Note: the PDK is modified. The flow below ran on IHP SG13G2 with a modified .lib file, in which the cells' delays, pin capacitances and power were randomly rescaled. The results are therefore not those of the original IHP SG13G2. The other PDK files (.lef, .gds, wire RC) are unchanged.

## src/rtl/rr_agent_requester.sv

```systemverilog
`timescale 1ns/1ps
// Requester endpoint for the round-robin arbiter: buffers producer beats in a FIFO and
// streams each complete packet onto the shared bus while granted, marking the final beat with eot.
module rr_agent_requester #(
    parameter int DATA_W = 8,
    parameter int DEPTH  = 4
) (
    input  logic              clk,
    input  logic              rst,
    input  logic              wr_valid,
    output logic              wr_ready,
    input  logic [DATA_W-1:0] wr_data,
    input  logic              wr_last,
    output logic              req,
    input  logic              gnt,
    output logic              eot,
    output logic              bus_valid,
    output logic [DATA_W-1:0] bus_data,
    output logic              busy,
    output logic              pkt_err,
    output logic [1:0]        state_dbg
);
    localparam int AW = $clog2(DEPTH);
    localparam int CW = AW + 1;

    typedef enum logic [1:0] {
        S_IDLE = 2'd0,
        S_REQ  = 2'd1,
        S_GAP  = 2'd2
    } state_t;

    state_t            state;
    state_t            state_nxt;
    logic [DATA_W-1:0] mem_data [DEPTH];
    logic [DEPTH-1:0]  mem_last;
    logic [AW-1:0]     wr_ptr;
    logic [AW-1:0]     rd_ptr;
    logic [CW-1:0]     count;
    logic [CW-1:0]     pkt_cnt;
    logic              discard;
    logic              full;
    logic              overflow;
    logic              head_last;
    logic              accept;
    logic              push;
    logic              pop;

    // Handshakes: a producer beat transfers on a rising edge with wr_valid && wr_ready;
    // a bus beat transfers on every rising edge where bus_valid is high (no back-pressure).
    assign full      = (count == CW'(DEPTH));
    assign overflow  = full && (pkt_cnt == '0);
    assign head_last = mem_last[rd_ptr];
    assign bus_data  = mem_data[rd_ptr];
    assign pop       = bus_valid;
    assign wr_ready  = !rst && (!full || pop);
    assign accept    = wr_valid && wr_ready;
    assign push      = accept && !discard;

    always_ff @(posedge clk) begin
        if (push) begin
            mem_data[wr_ptr] <= wr_data;
            mem_last[wr_ptr] <= wr_last;
        end
    end

    // An oversize packet is flushed and its tail swallowed up to and including its last beat.
    always_ff @(posedge clk) begin
        if (rst) begin
            wr_ptr  <= '0;
            rd_ptr  <= '0;
            count   <= '0;
            pkt_cnt <= '0;
            pkt_err <= 1'b0;
            discard <= 1'b0;
        end else if (overflow) begin
            wr_ptr  <= '0;
            rd_ptr  <= '0;
            count   <= '0;
            pkt_cnt <= '0;
            pkt_err <= 1'b1;
            discard <= 1'b1;
        end else begin
            if (push) wr_ptr <= wr_ptr + AW'(1);
            if (pop)  rd_ptr <= rd_ptr + AW'(1);
            count <= count + CW'(push) - CW'(pop);
            case ({push && wr_last, pop && head_last})
                2'b10:   pkt_cnt <= pkt_cnt + CW'(1);
                2'b01:   pkt_cnt <= pkt_cnt - CW'(1);
                default: pkt_cnt <= pkt_cnt;
            endcase
            if (discard && accept && wr_last) discard <= 1'b0;
        end
    end

    always_ff @(posedge clk) begin
        if (rst) state <= S_IDLE;
        else     state <= state_nxt;
    end

    // GAP gives the arbiter exactly one low-req cycle before a queued packet re-requests.
    always_comb begin
        state_nxt = state;
        case (state)
            S_IDLE:  if (pkt_cnt != '0) state_nxt = S_REQ;
            S_REQ:   if (eot) state_nxt = S_GAP;
            S_GAP:   state_nxt = (pkt_cnt != '0) ? S_REQ : S_IDLE;
            default: state_nxt = S_IDLE;
        endcase
    end

    always_comb begin
        req       = (state == S_REQ);
        bus_valid = req && gnt;
        eot       = bus_valid && head_last;
        busy      = (state != S_IDLE);
        state_dbg = state;
    end
endmodule

```

## config.mk

```make
export PLATFORM = ihp-sg13g2
export DESIGN_NAME = rr_agent_requester
export DESIGN_NICKNAME = d
export VERILOG_FILES = /design/src/rtl/rr_agent_requester.sv
export SDC_FILE = /design/constraint.sdc
export NUM_CORES = 1
export LEC_CHECK = 0
export ABC_CLOCK_PERIOD_IN_PS = 2900
export BUFFER_PORTS_ARGS = -buffer_cell sg13g2_buf_2
export CAP_MARGIN = 20
export CORE_ASPECT_RATIO = 0.7
export CORE_MARGIN = 22
export CORE_UTILIZATION = 55
export CTS_BUF_LIST = sg13g2_buf_8
export CTS_CLUSTER_SIZE = 4
export DETAILED_ROUTE_END_ITERATION = 8
export LIB_FILES = /design/modified/sg13g2_stdcell_typ_1p20V_25C.lib
export PLACE_DENSITY = 0.85
export SLEW_MARGIN = 15
export SYNTH_ARGS = -nofsm -noshare
export SYNTH_HDL_FRONTEND = slang
export SYNTH_SLANG_ARGS = --single-unit
```

## constraint.sdc

```tcl
create_clock -name clk -period 2.9 [get_ports clk]
set_input_delay 0.29 -clock clk [delete_from_list [all_inputs] [get_ports clk]]
set_output_delay 0.29 -clock clk [all_outputs]
set_load 0.02 [all_outputs]
```

## ihp-sg13g2_excerpts/config.mk

```make
# From ihp-sg13g2/config.mk (excerpt)
# A value set with ?= is a default, which the design's own settings replace.
export DONT_USE_CELLS += \
sg13g2_lgcp_1 \
sg13g2_sighold \
sg13g2_slgcp_1 \
sg13g2_dfrbp_2
export CORE_MARGIN ?= 17.5
export PLACE_DENSITY ?= 0.65
export MIN_ROUTING_LAYER    ?= Metal2
export MAX_ROUTING_LAYER    ?= Metal5
```

## ihp-sg13g2_excerpts/tech.lef

```lef
# From ihp-sg13g2/lef/sg13g2_tech.lef (excerpt)
LAYER Metal1
  TYPE ROUTING ;
  DIRECTION HORIZONTAL ;
  PITCH 0.42 ;
  WIDTH 0.16 ;
END Metal1
LAYER Metal2
  TYPE ROUTING ;
  DIRECTION VERTICAL ;
  PITCH 0.48 ;
  WIDTH 0.20 ;
END Metal2
LAYER Metal3
  TYPE ROUTING ;
  DIRECTION HORIZONTAL ;
  PITCH 0.42 ;
  WIDTH 0.20 ;
END Metal3
LAYER Metal4
  TYPE ROUTING ;
  DIRECTION VERTICAL ;
  PITCH 0.48 ;
  WIDTH 0.20 ;
END Metal4
LAYER Metal5
  TYPE ROUTING ;
  DIRECTION HORIZONTAL ;
  PITCH 0.42 ;
  WIDTH 0.20 ;
END Metal5
# From ihp-sg13g2/lef/sg13g2_stdcell.lef (excerpt)
SITE CoreSite
  CLASS CORE ;
  SIZE 0.48 BY 3.78 ;
END CoreSite
```

## ihp-sg13g2_excerpts/setRC.tcl

```tcl
# From ihp-sg13g2/setRC.tcl (excerpt)
# Resistance in kohm and capacitance in pF, per um of wire. Final timing uses extracted values instead.
set_layer_rc -layer Metal2 -resistance 2.53519E-03 -capacitance 1.69121E-04
set_layer_rc -layer Metal3 -resistance 1.54329E-03 -capacitance 1.82832E-04
set_layer_rc -layer Metal4 -resistance 6.31424E-04 -capacitance 1.66454E-04
set_layer_rc -layer Metal5 -resistance 6.84051E-04 -capacitance 8.57431E-05
set_wire_rc -signal -resistance 2.07259E-03 -capacitance 1.73072E-04
set_wire_rc -clock -resistance 2.48603E-03 -capacitance 1.44812E-04
```

## ihp-sg13g2_excerpts/modified/cells.lib

```liberty
/* modified .lib (not the original values) */
/* Excerpt of the modified library that the flow read. It holds, for a selection of cell families,
   the type with the most total area after synthesis. Some cells of the worst setup path after
   layout are included. Some of that path's arcs have their delay table, with only the index points
   near the path's slews and loads. Where several tables fit an arc's edges, the slowest sets its
   delay; tables that set no delay on this path are left out. The other tables are samples, cut to
   their first index points. Other cells, attributes and tables are omitted. */
/* /design/modified/sg13g2_stdcell_typ_1p20V_25C.lib (modified) */
library (sg13g2_stdcell_typ_1p20V_25C) {
  delay_model : table_lookup;
  capacitive_load_unit (1,pf);
  leakage_power_unit : "1pW";
  time_unit : "1ns";
  voltage_unit : "1V";
  nom_voltage : 1.2;
  power_lut_template (POWER_7x7ds1) {
    variable_1 : input_transition_time;
    variable_2 : total_output_net_capacitance;
  }
  lu_table_template (TIMING_DELAY_7x7ds1) {
    variable_1 : input_net_transition;
    variable_2 : total_output_net_capacitance;
  }
  power_lut_template (passive_POWER_7x1ds1) {
    variable_1 : input_transition_time;
  }
  cell (sg13g2_a21oi_1) {
    area : 9.072;
    cell_leakage_power : 149.965;
    pin (Y) {
      direction : "output";
      function : "!((A1*A2)+B1)";
      timing () {
        related_pin : "A1";
        timing_sense : negative_unate;
        timing_type : combinational;
        cell_rise (TIMING_DELAY_7x7ds1) {
          index_1 ("0.0186, 0.0966, 0.174");
          index_2 ("0.001, 0.0234");
          values ( \
            "0.0548849, 0.209083", \
            "0.0849979, 0.24706", \
            "0.101482, 0.278989" \
          );
        }
      }
    }
    pin (A1) {
      direction : "input";
      capacitance : 0.00382768;
      rise_capacitance : 0.00379212;
      fall_capacitance : 0.00386324;
    }
    pin (A2) {
      direction : "input";
      capacitance : 0.00387285;
      rise_capacitance : 0.00393169;
      fall_capacitance : 0.00381401;
    }
    pin (B1) {
      direction : "input";
      capacitance : 0.00365543;
      rise_capacitance : 0.00374498;
      fall_capacitance : 0.00356589;
    }
  }
  cell (sg13g2_and3_1) {
    area : 12.7008;
    cell_leakage_power : 121.729;
    pin (X) {
      direction : "output";
      function : "(A*B*C)";
      timing () {
        related_pin : "B";
        timing_sense : positive_unate;
        timing_type : combinational;
        cell_fall (TIMING_DELAY_7x7ds1) {
          index_1 ("0.0966, 0.174");
          index_2 ("0.001, 0.0234, 0.039, 0.0648");
          values ( \
            "0.168097, 0.264348, 0.322216, 0.416801", \
            "0.207891, 0.306941, 0.364902, 0.459744" \
          );
        }
      }
    }
    pin (A) {
      direction : "input";
      capacitance : 0.00301751;
      rise_capacitance : 0.00300903;
      fall_capacitance : 0.00302597;
    }
    pin (B) {
      direction : "input";
      capacitance : 0.00299215;
      rise_capacitance : 0.00304227;
      fall_capacitance : 0.00294203;
    }
    pin (C) {
      direction : "input";
      capacitance : 0.00300175;
      rise_capacitance : 0.00306617;
      fall_capacitance : 0.00293734;
    }
  }
  cell (sg13g2_buf_1) {
    area : 7.2576;
    pin (X) {
      direction : "output";
      function : "A";
      timing () {
        related_pin : "A";
        timing_sense : positive_unate;
        timing_type : combinational;
        cell_rise (TIMING_DELAY_7x7ds1) {
          index_1 ("0.0966, 0.174, 0.3294");
          index_2 ("0.0648, 0.108");
          values ( \
            "0.325569, 0.47358", \
            "0.352123, 0.499936", \
            "0.39089, 0.53853" \
          );
        }
      }
    }
    pin (A) {
      direction : "input";
      capacitance : 0.00228602;
      rise_capacitance : 0.00231566;
      fall_capacitance : 0.00225639;
    }
  }
  cell (sg13g2_buf_16) {
    area : 45.36;
    cell_leakage_power : 2188.92;
    pin (X) {
      direction : "output";
      function : "A";
    }
    pin (A) {
      direction : "input";
      capacitance : 0.0172204;
      rise_capacitance : 0.0175092;
      fall_capacitance : 0.0169316;
    }
  }
  cell (sg13g2_dfrbpq_1) {
    area : 48.9888;
    cell_leakage_power : 587.093;
    pin (Q) {
      direction : "output";
      function : "IQ";
      timing () {
        related_pin : "CLK";
        timing_sense : non_unate;
        timing_type : rising_edge;
        cell_rise (TIMING_DELAY_7x7ds1) {
          index_1 ("0.0186, 0.0966");
          index_2 ("0.001, 0.0234");
          values ( \
            "0.159438, 0.225987", \
            "0.197761, 0.264896" \
          );
        }
      }
    }
    pin (CLK) {
      direction : "input";
      capacitance : 0.00332362;
      rise_capacitance : 0.00356322;
      fall_capacitance : 0.00304408;
      internal_power () {
        rise_power (passive_POWER_7x1ds1) {
          index_1 ("0.0186, 0.0966, 0.174");
          values ( \
            "0.0121515, 0.0117266, 0.0117556" \
          );
        }
      }
    }
    pin (D) {
      direction : "input";
      capacitance : 0.00170354;
      rise_capacitance : 0.00169144;
      fall_capacitance : 0.00171566;
    }
    pin (RESET_B) {
      direction : "input";
      capacitance : 0.00610399;
      rise_capacitance : 0.00611591;
      fall_capacitance : 0.00609406;
    }
    ff (IQ,IQN) {
      clear : "RESET_B'";
      clocked_on : "CLK";
      next_state : "D";
    }
  }
  cell (sg13g2_inv_1) {
    area : 5.4432;
    cell_leakage_power : 108.366;
    pin (Y) {
      direction : "output";
      function : "!(A)";
      timing () {
        related_pin : "A";
        timing_sense : negative_unate;
        timing_type : combinational;
        cell_rise (TIMING_DELAY_7x7ds1) {
          index_1 ("0.0186, 0.0966");
          index_2 ("0.001, 0.0234, 0.039");
          values ( \
            "0.0283793, 0.117158, 0.176829", \
            "0.0549701, 0.175783, 0.237832" \
          );
        }
      }
    }
    pin (A) {
      direction : "input";
      capacitance : 0.00392841;
      rise_capacitance : 0.0039993;
      fall_capacitance : 0.00385752;
    }
  }
  cell (sg13g2_mux2_1) {
    area : 18.144;
    cell_leakage_power : 214.315;
    pin (X) {
      direction : "output";
      function : "(!S*A0)+(S*A1)";
      timing () {
        related_pin : "S";
        timing_sense : negative_unate;
        timing_type : combinational;
        when : "(A0 * !A1)";
        cell_fall (TIMING_DELAY_7x7ds1) {
          index_1 ("0.174, 0.3294, 0.6408");
          index_2 ("0.001, 0.0234");
          values ( \
            "0.257044, 0.344673", \
            "0.29763, 0.385385", \
            "0.356995, 0.444781" \
          );
        }
      }
      internal_power () {
        related_pin : "S";
        rise_power (POWER_7x7ds1) {
          index_1 ("0.0186, 0.0966, 0.174");
          index_2 ("0.001, 0.0234, 0.039");
          values ( \
            "0.0129798, 0.013524, 0.0135634", \
            "0.0128492, 0.0133658, 0.0134493", \
            "0.0128045, 0.01322, 0.0133081" \
          );
        }
      }
    }
    pin (A0) {
      direction : "input";
      capacitance : 0.00369813;
      rise_capacitance : 0.0037546;
      fall_capacitance : 0.00364165;
    }
    pin (A1) {
      direction : "input";
      capacitance : 0.00383653;
      rise_capacitance : 0.00389278;
      fall_capacitance : 0.00378029;
    }
    pin (S) {
      direction : "input";
      capacitance : 0.00671691;
      rise_capacitance : 0.00677846;
      fall_capacitance : 0.00665536;
    }
  }
  cell (sg13g2_nand3_1) {
    area : 9.072;
    cell_leakage_power : 121.187;
    pin (Y) {
      direction : "output";
      function : "!(A*B*C)";
    }
    pin (A) {
      direction : "input";
      capacitance : 0.00325414;
      rise_capacitance : 0.00329479;
      fall_capacitance : 0.00321349;
    }
    pin (B) {
      direction : "input";
      capacitance : 0.00340072;
      rise_capacitance : 0.00351985;
      fall_capacitance : 0.0032816;
    }
    pin (C) {
      direction : "input";
      capacitance : 0.00336646;
      rise_capacitance : 0.00350328;
      fall_capacitance : 0.00322964;
    }
  }
  cell (sg13g2_nand3b_1) {
    area : 12.7008;
    pin (Y) {
      direction : "output";
      function : "!(!A_N*B*C)";
      timing () {
        related_pin : "C";
        timing_sense : negative_unate;
        timing_type : combinational;
        cell_fall (TIMING_DELAY_7x7ds1) {
          index_1 ("0.0966, 0.174, 0.3294");
          index_2 ("0.001, 0.0234, 0.039");
          values ( \
            "0.0963005, 0.256455, 0.362353", \
            "0.115181, 0.285922, 0.393198", \
            "0.141535, 0.336599, 0.449966" \
          );
        }
      }
    }
    pin (A_N) {
      direction : "input";
      capacitance : 0.00251149;
      rise_capacitance : 0.00254535;
      fall_capacitance : 0.00247763;
    }
    pin (B) {
      direction : "input";
      capacitance : 0.00335959;
      rise_capacitance : 0.00347903;
      fall_capacitance : 0.00324014;
    }
    pin (C) {
      direction : "input";
      capacitance : 0.00337852;
      rise_capacitance : 0.0035156;
      fall_capacitance : 0.00324144;
    }
  }
  cell (sg13g2_nor2_1) {
    area : 7.2576;
    cell_leakage_power : 73.8019;
    pin (Y) {
      direction : "output";
      function : "!(A+B)";
      internal_power () {
        related_pin : "B";
        rise_power (POWER_7x7ds1) {
          index_1 ("0.0186, 0.0966, 0.174");
          index_2 ("0.001, 0.0234");
          values ( \
            "0.00300584, 0.00356805", \
            "0.00289359, 0.00322721", \
            "0.00310094, 0.00319745" \
          );
        }
      }
    }
    pin (A) {
      direction : "input";
      capacitance : 0.00437858;
      rise_capacitance : 0.00433754;
      fall_capacitance : 0.00441962;
    }
    pin (B) {
      direction : "input";
      capacitance : 0.00420345;
      rise_capacitance : 0.00430959;
      fall_capacitance : 0.00409729;
    }
  }
  cell (sg13g2_nor2_2) {
    area : 10.8864;
    pin (Y) {
      direction : "output";
      function : "!(A+B)";
      timing () {
        related_pin : "A";
        timing_sense : negative_unate;
        timing_type : combinational;
        cell_rise (TIMING_DELAY_7x7ds1) {
          index_1 ("0.0966, 0.174");
          index_2 ("0.001, 0.0234");
          values ( \
            "0.0928376, 0.202609", \
            "0.110394, 0.23788" \
          );
        }
      }
    }
    pin (A) {
      direction : "input";
      capacitance : 0.00835678;
      rise_capacitance : 0.00829094;
      fall_capacitance : 0.00842262;
    }
    pin (B) {
      direction : "input";
      capacitance : 0.00807022;
      rise_capacitance : 0.00828161;
      fall_capacitance : 0.00785881;
    }
  }
  cell (sg13g2_o21ai_1) {
    area : 9.072;
    cell_leakage_power : 139.304;
    pin (Y) {
      direction : "output";
      function : "!((A1+A2)*B1)";
      timing () {
        related_pin : "A1";
        timing_sense : negative_unate;
        timing_type : combinational;
        cell_rise (TIMING_DELAY_7x7ds1) {
          index_1 ("0.0186, 0.0966");
          index_2 ("0.001, 0.0234, 0.039");
          values ( \
            "0.0915729, 0.306369, 0.453448", \
            "0.130627, 0.350764, 0.498231" \
          );
        }
      }
    }
    pin (A1) {
      direction : "input";
      capacitance : 0.00384357;
      rise_capacitance : 0.00394917;
      fall_capacitance : 0.00373797;
    }
    pin (A2) {
      direction : "input";
      capacitance : 0.00380828;
      rise_capacitance : 0.0040214;
      fall_capacitance : 0.00359517;
    }
    pin (B1) {
      direction : "input";
      capacitance : 0.00365898;
      rise_capacitance : 0.00376157;
      fall_capacitance : 0.00355639;
    }
  }
  cell (sg13g2_or2_1) {
    area : 9.072;
    cell_leakage_power : 118.342;
    pin (X) {
      direction : "output";
      function : "(A+B)";
      timing () {
        related_pin : "A";
        timing_sense : positive_unate;
        timing_type : combinational;
        cell_rise (TIMING_DELAY_7x7ds1) {
          index_1 ("0.0186, 0.0966");
          index_2 ("0.001, 0.0234, 0.039");
          values ( \
            "0.0670764, 0.145586, 0.197271", \
            "0.111301, 0.190433, 0.242182" \
          );
        }
      }
    }
    pin (A) {
      direction : "input";
      capacitance : 0.00274031;
      rise_capacitance : 0.00272982;
      fall_capacitance : 0.00275079;
    }
    pin (B) {
      direction : "input";
      capacitance : 0.0025498;
      rise_capacitance : 0.00260735;
      fall_capacitance : 0.00249225;
    }
  }
  cell (sg13g2_tiehi) {
    area : 7.2576;
    cell_leakage_power : 47.6142;
    pin (L_HI) {
      direction : "output";
      function : "1";
    }
  }
  cell (sg13g2_xnor2_1) {
    area : 14.5152;
    cell_leakage_power : 161.657;
    pin (Y) {
      direction : "output";
      function : "!(A^B)";
      timing () {
        related_pin : "A";
        timing_sense : non_unate;
        timing_type : combinational;
        cell_rise (TIMING_DELAY_7x7ds1) {
          index_1 ("0.0186, 0.0966");
          index_2 ("0.001, 0.0234");
          values ( \
            "0.0919294, 0.315041", \
            "0.138475, 0.369405" \
          );
        }
      }
    }
    pin (A) {
      direction : "input";
      capacitance : 0.00556557;
      rise_capacitance : 0.00559843;
      fall_capacitance : 0.00553271;
    }
    pin (B) {
      direction : "input";
      capacitance : 0.00503743;
      rise_capacitance : 0.00505851;
      fall_capacitance : 0.00501634;
    }
  }
}
```

The following results are with the modified .lib, not the original.
Yosys cells after proc, flatten, opt, wreduce, memory -nomap -nowiden
Memories as Yosys holds them, arrays and structs flattened. A register that Yosys moved wholly into a read port is not among the register bits.
Cells that the tools add are included.
Operators by class
  muxes and demuxes: 16
  add/subtract/negate cells: 6
  reduce and logical (&&, ||, !) cells: 22
  equality and inequality tests: 7
  order comparisons: 3
Operators by type and width (count)
  $logic_and 1x1->1: 10
  $mux 2: 4
  $mux 1: 7
  $lt 2x3->1 const B: 2
  $pmux 2 s3: 1
  $pmux 3 s2: 1
  $reduce_bool 2->1: 3
  $add 2x1->2 const B: 2
  $bwmux 4: 1
  $eq 2x1->1 const B: 2
  $eq 2x2->1 const B: 2
  $add 3x1->3: 1
  $add 3x1->3 const B: 1
  $eq 3x3->1 const B: 1
  $logic_not 1->1: 3
  $logic_not 3->1: 1
  $reduce_bool 3->1: 1
  $sub 3x1->3: 1
  $sub 3x1->3 const B: 1
  $bmux 1 s2: 1
  $demux 1 s2: 1
  $ge 2x1->1 const B: 1
  $logic_not 2->1: 1
  $ne 2x1->1 const B: 1
  other kinds (4): 4
Storage, ports and cells
  bits in writable memories: 32
  input bits: 13
  output and inout bits: 16
  logic and storage cells: 63
  register bits after elaboration: 18
  memories: 1
Memory list
  mem_data: depth 4, bits a word 8, read ports 1, clocked after Yosys merged registers in 1, write ports 1, line 34  | logic [DATA_W-1:0] mem_data [DEPTH];

Logic depth before layout (Yosys ltp)
  depth after elaboration: 9
  depth in mapped cells: 7
  depth with buffers taken out: 6

Worst setup path before layout
OpenSTA, ideal clock, no wires.
  kind: input-to-reg
  from: input rst
  to: memory mem_data[0][0]
  buffers on the path: 1
  library setup time: 0.131 ns
  stages: 6
  arrival: 1.668 ns
  data required time: 2.769 ns
  path slack: 1.101 ns
  cells stage by stage: buf_16 > nor2_2 > and2_2 > nand2_2 > nor3_2 > mux2_1
Between the ends
  word-level cells in the longest chain between the ends: 6
Ends and longest elaborated chain
  start: declaration: line 9  | input logic rst,
  $logic_not 1->1: line 55  | assign wr_ready = !rst && (!full || pop);
  $logic_and 1x1->1: line 55
  $logic_and 1x1->1: line 56  | assign accept = wr_valid && wr_ready;
  $logic_and 1x1->1: line 57  | assign push = accept && !discard;
  $mux 1: line 60  | if (push) begin
  $mux 1 (not written as such): line 61  | mem_data[wr_ptr] <= wr_data;
  end: declaration: line 34
No other way between the ends.

Final worst setup path
  from: register state[0], in the netlist state_dbg[0]
  to: memory mem_data[3][6]
Between the ends
  word-level cells in the longest chain between the ends: 8
Ends and longest elaborated chain
  start: declaration: line 32  | state_t state;
  start signal: assignment: line 97  | else state <= state_nxt;
  $eq 2x1->1: line 112  | req = (state == S_REQ);
  $logic_and 1x1->1: line 113  | bus_valid = req && gnt;
  $logic_or 1x1->1: line 55
  $logic_and 1x1->1: line 55
  $logic_and 1x1->1: line 56
  $logic_and 1x1->1: line 57
  $mux 1: line 60
  $mux 1 (not written as such): line 61
No other way between the ends.

Cells and area after synthesis, for the excerpt's cell types
Cells by type
  dfrbpq_1: count 52, total area 2547.4 sq um
  mux2_1: count 37, total area 671.3 sq um
  nor2_1: count 13, total area 94.3 sq um
  nand3_1: count 9, total area 81.6 sq um
  a21oi_1: count 8, total area 72.6 sq um
  xnor2_1: count 4, total area 58.1 sq um
  buf_16: count 1, total area 45.4 sq um
  and3_1: count 2, total area 25.4 sq um
  nand3b_1: count 2, total area 25.4 sq um
  buf_1: count 3, total area 21.8 sq um
  inv_1: count 4, total area 21.8 sq um
  nor2_2: count 2, total area 21.8 sq um
  o21ai_1: count 1, total area 9.1 sq um
  or2_1: count 1, total area 9.1 sq um
  tiehi: count 1, total area 7.3 sq um
  other types (15): count 41, total area 693.1 sq um
  all cells: count 181, total area 4405.3 sq um

Cell delays on the worst setup path of the routed design
Extracted parasitics: loads include the wires, and delays are computed at the effective capacitance, not at the whole load.
Launch
  kind: reg-to-reg
  clock arrival at the launching flip-flop: 0.2202 ns
Arcs
  dfrbpq_1: timing arc CLK->Q, transitions rise->rise, wire delay to the input 0.0000 ns, slew at the input 0.0387 ns, fanout 5, output load 0.0222 pF, arc delay 0.2322 ns, arrival at the output 0.4524 ns
  nand3b_1: timing arc C->Y, transitions rise->fall, wire delay to the input 0.0002 ns, slew at the input 0.0989 ns, fanout 2, output load 0.0100 pF, arc delay 0.1609 ns, arrival at the output 0.6134 ns
  and3_1: timing arc B->X, transitions fall->fall, wire delay to the input 0.0002 ns, slew at the input 0.1219 ns, fanout 4, output load 0.0302 pF, arc delay 0.3033 ns, arrival at the output 0.9169 ns
  nor2_2: timing arc A->Y, transitions fall->rise, wire delay to the input 0.0003 ns, slew at the input 0.1654 ns, fanout 4, output load 0.0195 pF, arc delay 0.2120 ns, arrival at the output 1.1292 ns
  and3_1: timing arc C->X, transitions rise->rise, wire delay to the input 0.0001 ns, slew at the input 0.1729 ns, fanout 2, output load 0.0111 pF, arc delay 0.3074 ns, arrival at the output 1.4367 ns
  buf_1: timing arc A->X, transitions rise->rise, wire delay to the input 0.0001 ns, slew at the input 0.1046 ns, fanout 8, output load 0.0840 pF, arc delay 0.3932 ns, arrival at the output 1.8301 ns
  mux2_1: timing arc S->X, transitions rise->fall, wire delay to the input 0.0012 ns, slew at the input 0.4237 ns, fanout 1, output load 0.0076 pF, arc delay 0.3415 ns, arrival at the output 2.1727 ns
End of the path
  arrival: 2.1728 ns
  data required time: 2.9940 ns
  path slack: 0.8212 ns

The following results are with the modified .lib, not the original.
==> metrics.md <==
| Metric | Value |
|---|---|
| Port bufs | `28` |
| Worst Path Arrival | `2.17 ns` |
| Pins over their fanout limit | `0` |
| Clock Sinks | `52` |
| Register area share after synthesis | `0.5783` |
| Total chip power | `2484 uW` |
| Worst Hold End | `pkt_err$_SDFFE_PP0P_` |
| DR DRC count | `0` |
| Hold crit path type | `reg2reg` |
| Clk slew on worst S/H paths | `0.04 ns` |
| Syn Inst Count | `181` |
| Least-Margin Pin Slew | `~0.53 ns` |
| Reg2Reg Setup Slack | `approximately 0.82 ns` |
| WL/cell | `between 20 and 25 um` |
| Largest net degree at the start of global routing | `9` |
| Die Wd | `151.0 um` |
| CP max FO | `8` |
| Vert. Die Dim | `118.9 um` |
| Pre-Repair DR Iteration Count | `4` |
| Nature of the critical path endpoint | `register` |
| CTS Buf Count | `9` |
| Hold path depth | `2` |
| Vias in the first global route | `approximately 1600` |
| Antenna fix cells | `0` |
| Max IR drop VDD | `4712 uV` |
| Initial antenna violation count | `0` |
| DRT iter0 DRCs | `67` |
| Count of final setup violators | `0` |
| Final period util | `0.7168` |
| Worst-skew pair later-pin latency | `0.22 ns` |
| Clk_skew | `0.002066 ns` |
| Worst hold slack | `~0.35 ns` |
| Crit Path Category | `reg2reg` |
| Starting density of the core | `0.5756` |
| DP Wirelength | `5.145 mm` |
| Metal4 wire len | `between 15 and 20 um` |
| Reg2reg path depth | `6` |
| Setup TNS | `0 ns` |
| IO Pins | `29` |
| Commonest non-fill, non-tap cells in the layout | `dfrbpq_1 (52), tiehi (52), mux2_1 (37), buf_2 (28), nor2_1 (13)` |
| Overall die area | `17950 um2` |
| Worst r2r src | `state_dbg[0]$_SDFFE_PP0P_` |
| Netlist cell types | `30` |
| Place WS | `between 0.7 and 0.8 ns` |
| Max clock buf depth | `2` |
| Final min period | `2.079 ns` |
| Metal3 WL | `3.092 mm` |
| Max-Cap Viols | `0` |
| Layout area overhead | `18.20%` |
| Post-cts resize count | `0` |
| RSZ-0062 raised after global routing | `false` |
| CP startpoint kind | `register` |
| Synth warn | `1` |
| Post-Synthesis Cell Area | `4405 um2` |
| Core Region | `7653 um2` |
| Power per standard cell area | `between 400 and 500 nW/um2` |
| Max-slew violation count | `0` |
| Tot GR Track Use | `0.05353` |
| Postcts setup bufs | `0` |
| RD Place Congestion | `0.4685` |
| Htree depth | `3` |
| Tapcells | `0` |
| Post-route ant nets | `0` |
| Clk root buf | `buf_8` |
| # hold bufs at CTS | `0` |
| Placed Cells | `between 200 and 300` |
| Share of cells above drive strength 1 | `0.1575` |
| Critical Path RT | `2.99 ns` |
| Post-layout net count | `284` |
| Synth Register Bits | `52` |
| FP Rows | `19` |
| Status | `finished, final reports clean` |
| HP Start | `pkt_err$_SDFFE_PP0P_` |
| WL final | `6.665 mm` |
| Relative slew slack | `0.7870` |
| CTS tree | `done` |
| End of the worst register-to-register path | `mem_data[3][6]$_DFFE_PP_` |
| Non-filler instance count after layout | `273` |
| Via count | `between 1500 and 2000` |
| Wl on Metal2 | `about 3.6 mm` |
| Final setup margin | `about 0.8 ns` |
| GRT overflow | `0` |
| First-pass GRT wire length | `between 10 and 15 mm` |
| Post-Syn Area per Cell | `24.34 um2` |
| Final Hold Viols | `0` |
| Lkg Pwr | `0.1706 uW` |
| Vias per cell | `5.531` |
| Fmax | `481.0 MHz` |
-- metal layers --
metal / part of all wire / global-route usage
Metal5: 0 / 0
Metal4: 0.0026 / 0
Metal2: 0.53 / 0.1250
Metal3: 0.46 / 0.09246
-- worst max path at each step --
stage | cells past startpoint | endpoint | start
after floorplan | 6 | mem_data[0][0]$_DFFE_PP_ | rst
after global placement | 7 | mem_data[3][3]$_DFFE_PP_ | gnt
after detailed placement | 7 | mem_data[3][6]$_DFFE_PP_ | gnt
after CTS | 6 | mem_data[3][6]$_DFFE_PP_ | state_dbg[0]$_SDFFE_PP0P_
after global routing | 6 | mem_data[3][6]$_DFFE_PP_ | state_dbg[0]$_SDFFE_PP0P_
final | 6 | mem_data[3][6]$_DFFE_PP_ | state_dbg[0]$_SDFFE_PP0P_
-- final cells by class --
| class | instances | area, um2 |
|---|---|---|
| Timing Repair Buffer | 36 | 312.1 |
| Inverter | 4 | 21.77 |
| Fill cell | 345 | 2446 |
| Tie cell | 52 | 377.4 |
| Sequential cell | 52 | 2547 |
| Multi-Input combinational cell | 116 | 1715 |
| Clock inverter | 4 | 21.77 |
| Clock buffer | 9 | 212.3 |
-- cells in the mapped netlist --
| cell | n | area (um2) |
|---|---|---|
| a21o_1 | 4 | 50.80 |
| a21oi_1 | 8 | 72.58 |
| a22oi_1 | 1 | 10.85 |
| and2_1 | 2 | 18.14 |
| and2_2 | 1 | 10.89 |
| and3_1 | 2 | 25.40 |
| buf_1 | 3 | 21.77 |
| buf_16 | 1 | 45.36 |
| buf_2 | 2 | 18.14 |
| buf_4 | 2 | 29.03 |
| dfrbpq_1 | 52 | 2547 |
| inv_1 | 4 | 21.77 |
| mux2_1 | 37 | 671.3 |
| mux4_1 | 9 | 342.9 |
| nand2_1 | 4 | 29.03 |
| nand2_2 | 1 | 10.89 |
| nand2b_1 | 2 | 18.14 |
| nand3_1 | 9 | 81.65 |
| nand3b_1 | 2 | 25.40 |
| nand4_1 | 3 | 32.66 |
| nor2_1 | 13 | 94.35 |
| nor2_2 | 2 | 21.77 |
| nor2b_1 | 2 | 18.14 |
| nor3_1 | 3 | 27.22 |
| nor3_2 | 2 | 32.66 |
| o21ai_1 | 1 | 9.072 |
| or2_1 | 1 | 9.072 |
| tiehi | 1 | 7.258 |
| xnor2_1 | 4 | 58.06 |
| xor2_1 | 3 | 43.55 |
-- cells by family after synthesis --
| logic type | count (synthesis) | share of synthesized area |
|---|---|---|
| and+or+nand+nor | 49 | 0.1034 |
| muxes | 46 | 0.2302 |
| buffers and inverters | 12 | 0.03089 |
| other | 1 | 0.001647 |
| AOI/OAI and AO/OA | 14 | 0.03253 |
| xor gates and xnor gates | 7 | 0.02306 |
| DFF | 52 | 0.5783 |
-- where the power goes --
part / total, uW / internal (uW) / switching, uW
sequential: 1410 / 1320 / 91.5
clock: 633 / 449 / 184
combinational: 437 / 287 / 150
-- flip-flops by register name (all words and copies together) (netlist names), named ones only --
name / count
state_dbg: 2
pkt_cnt: 3
rd_ptr: 2
pkt_err: 1
discard: 1
wr_ptr: 2
mem_data: 32
mem_last: 4
count: 3
-- critical path, stage by stage (launching register included) --
cell,delay (ns)
dfrbpq_1,0.23
nand3b_1,0.16
and3_1,0.30
nor2_2,0.21
and3_1,0.31
buf_1,0.39
mux2_1,0.34
-- stage by stage --
stage | utilization | cell area (um2)
detailed placement | 0.6498 | 4973
global placement | 0.6498 | 4973
finish | 0.6804 | 5207
CTS | 0.6804 | 5207
floorplan | - | 4776
global route | 0.6804 | 5207
(Power assumes the default switching activity.)
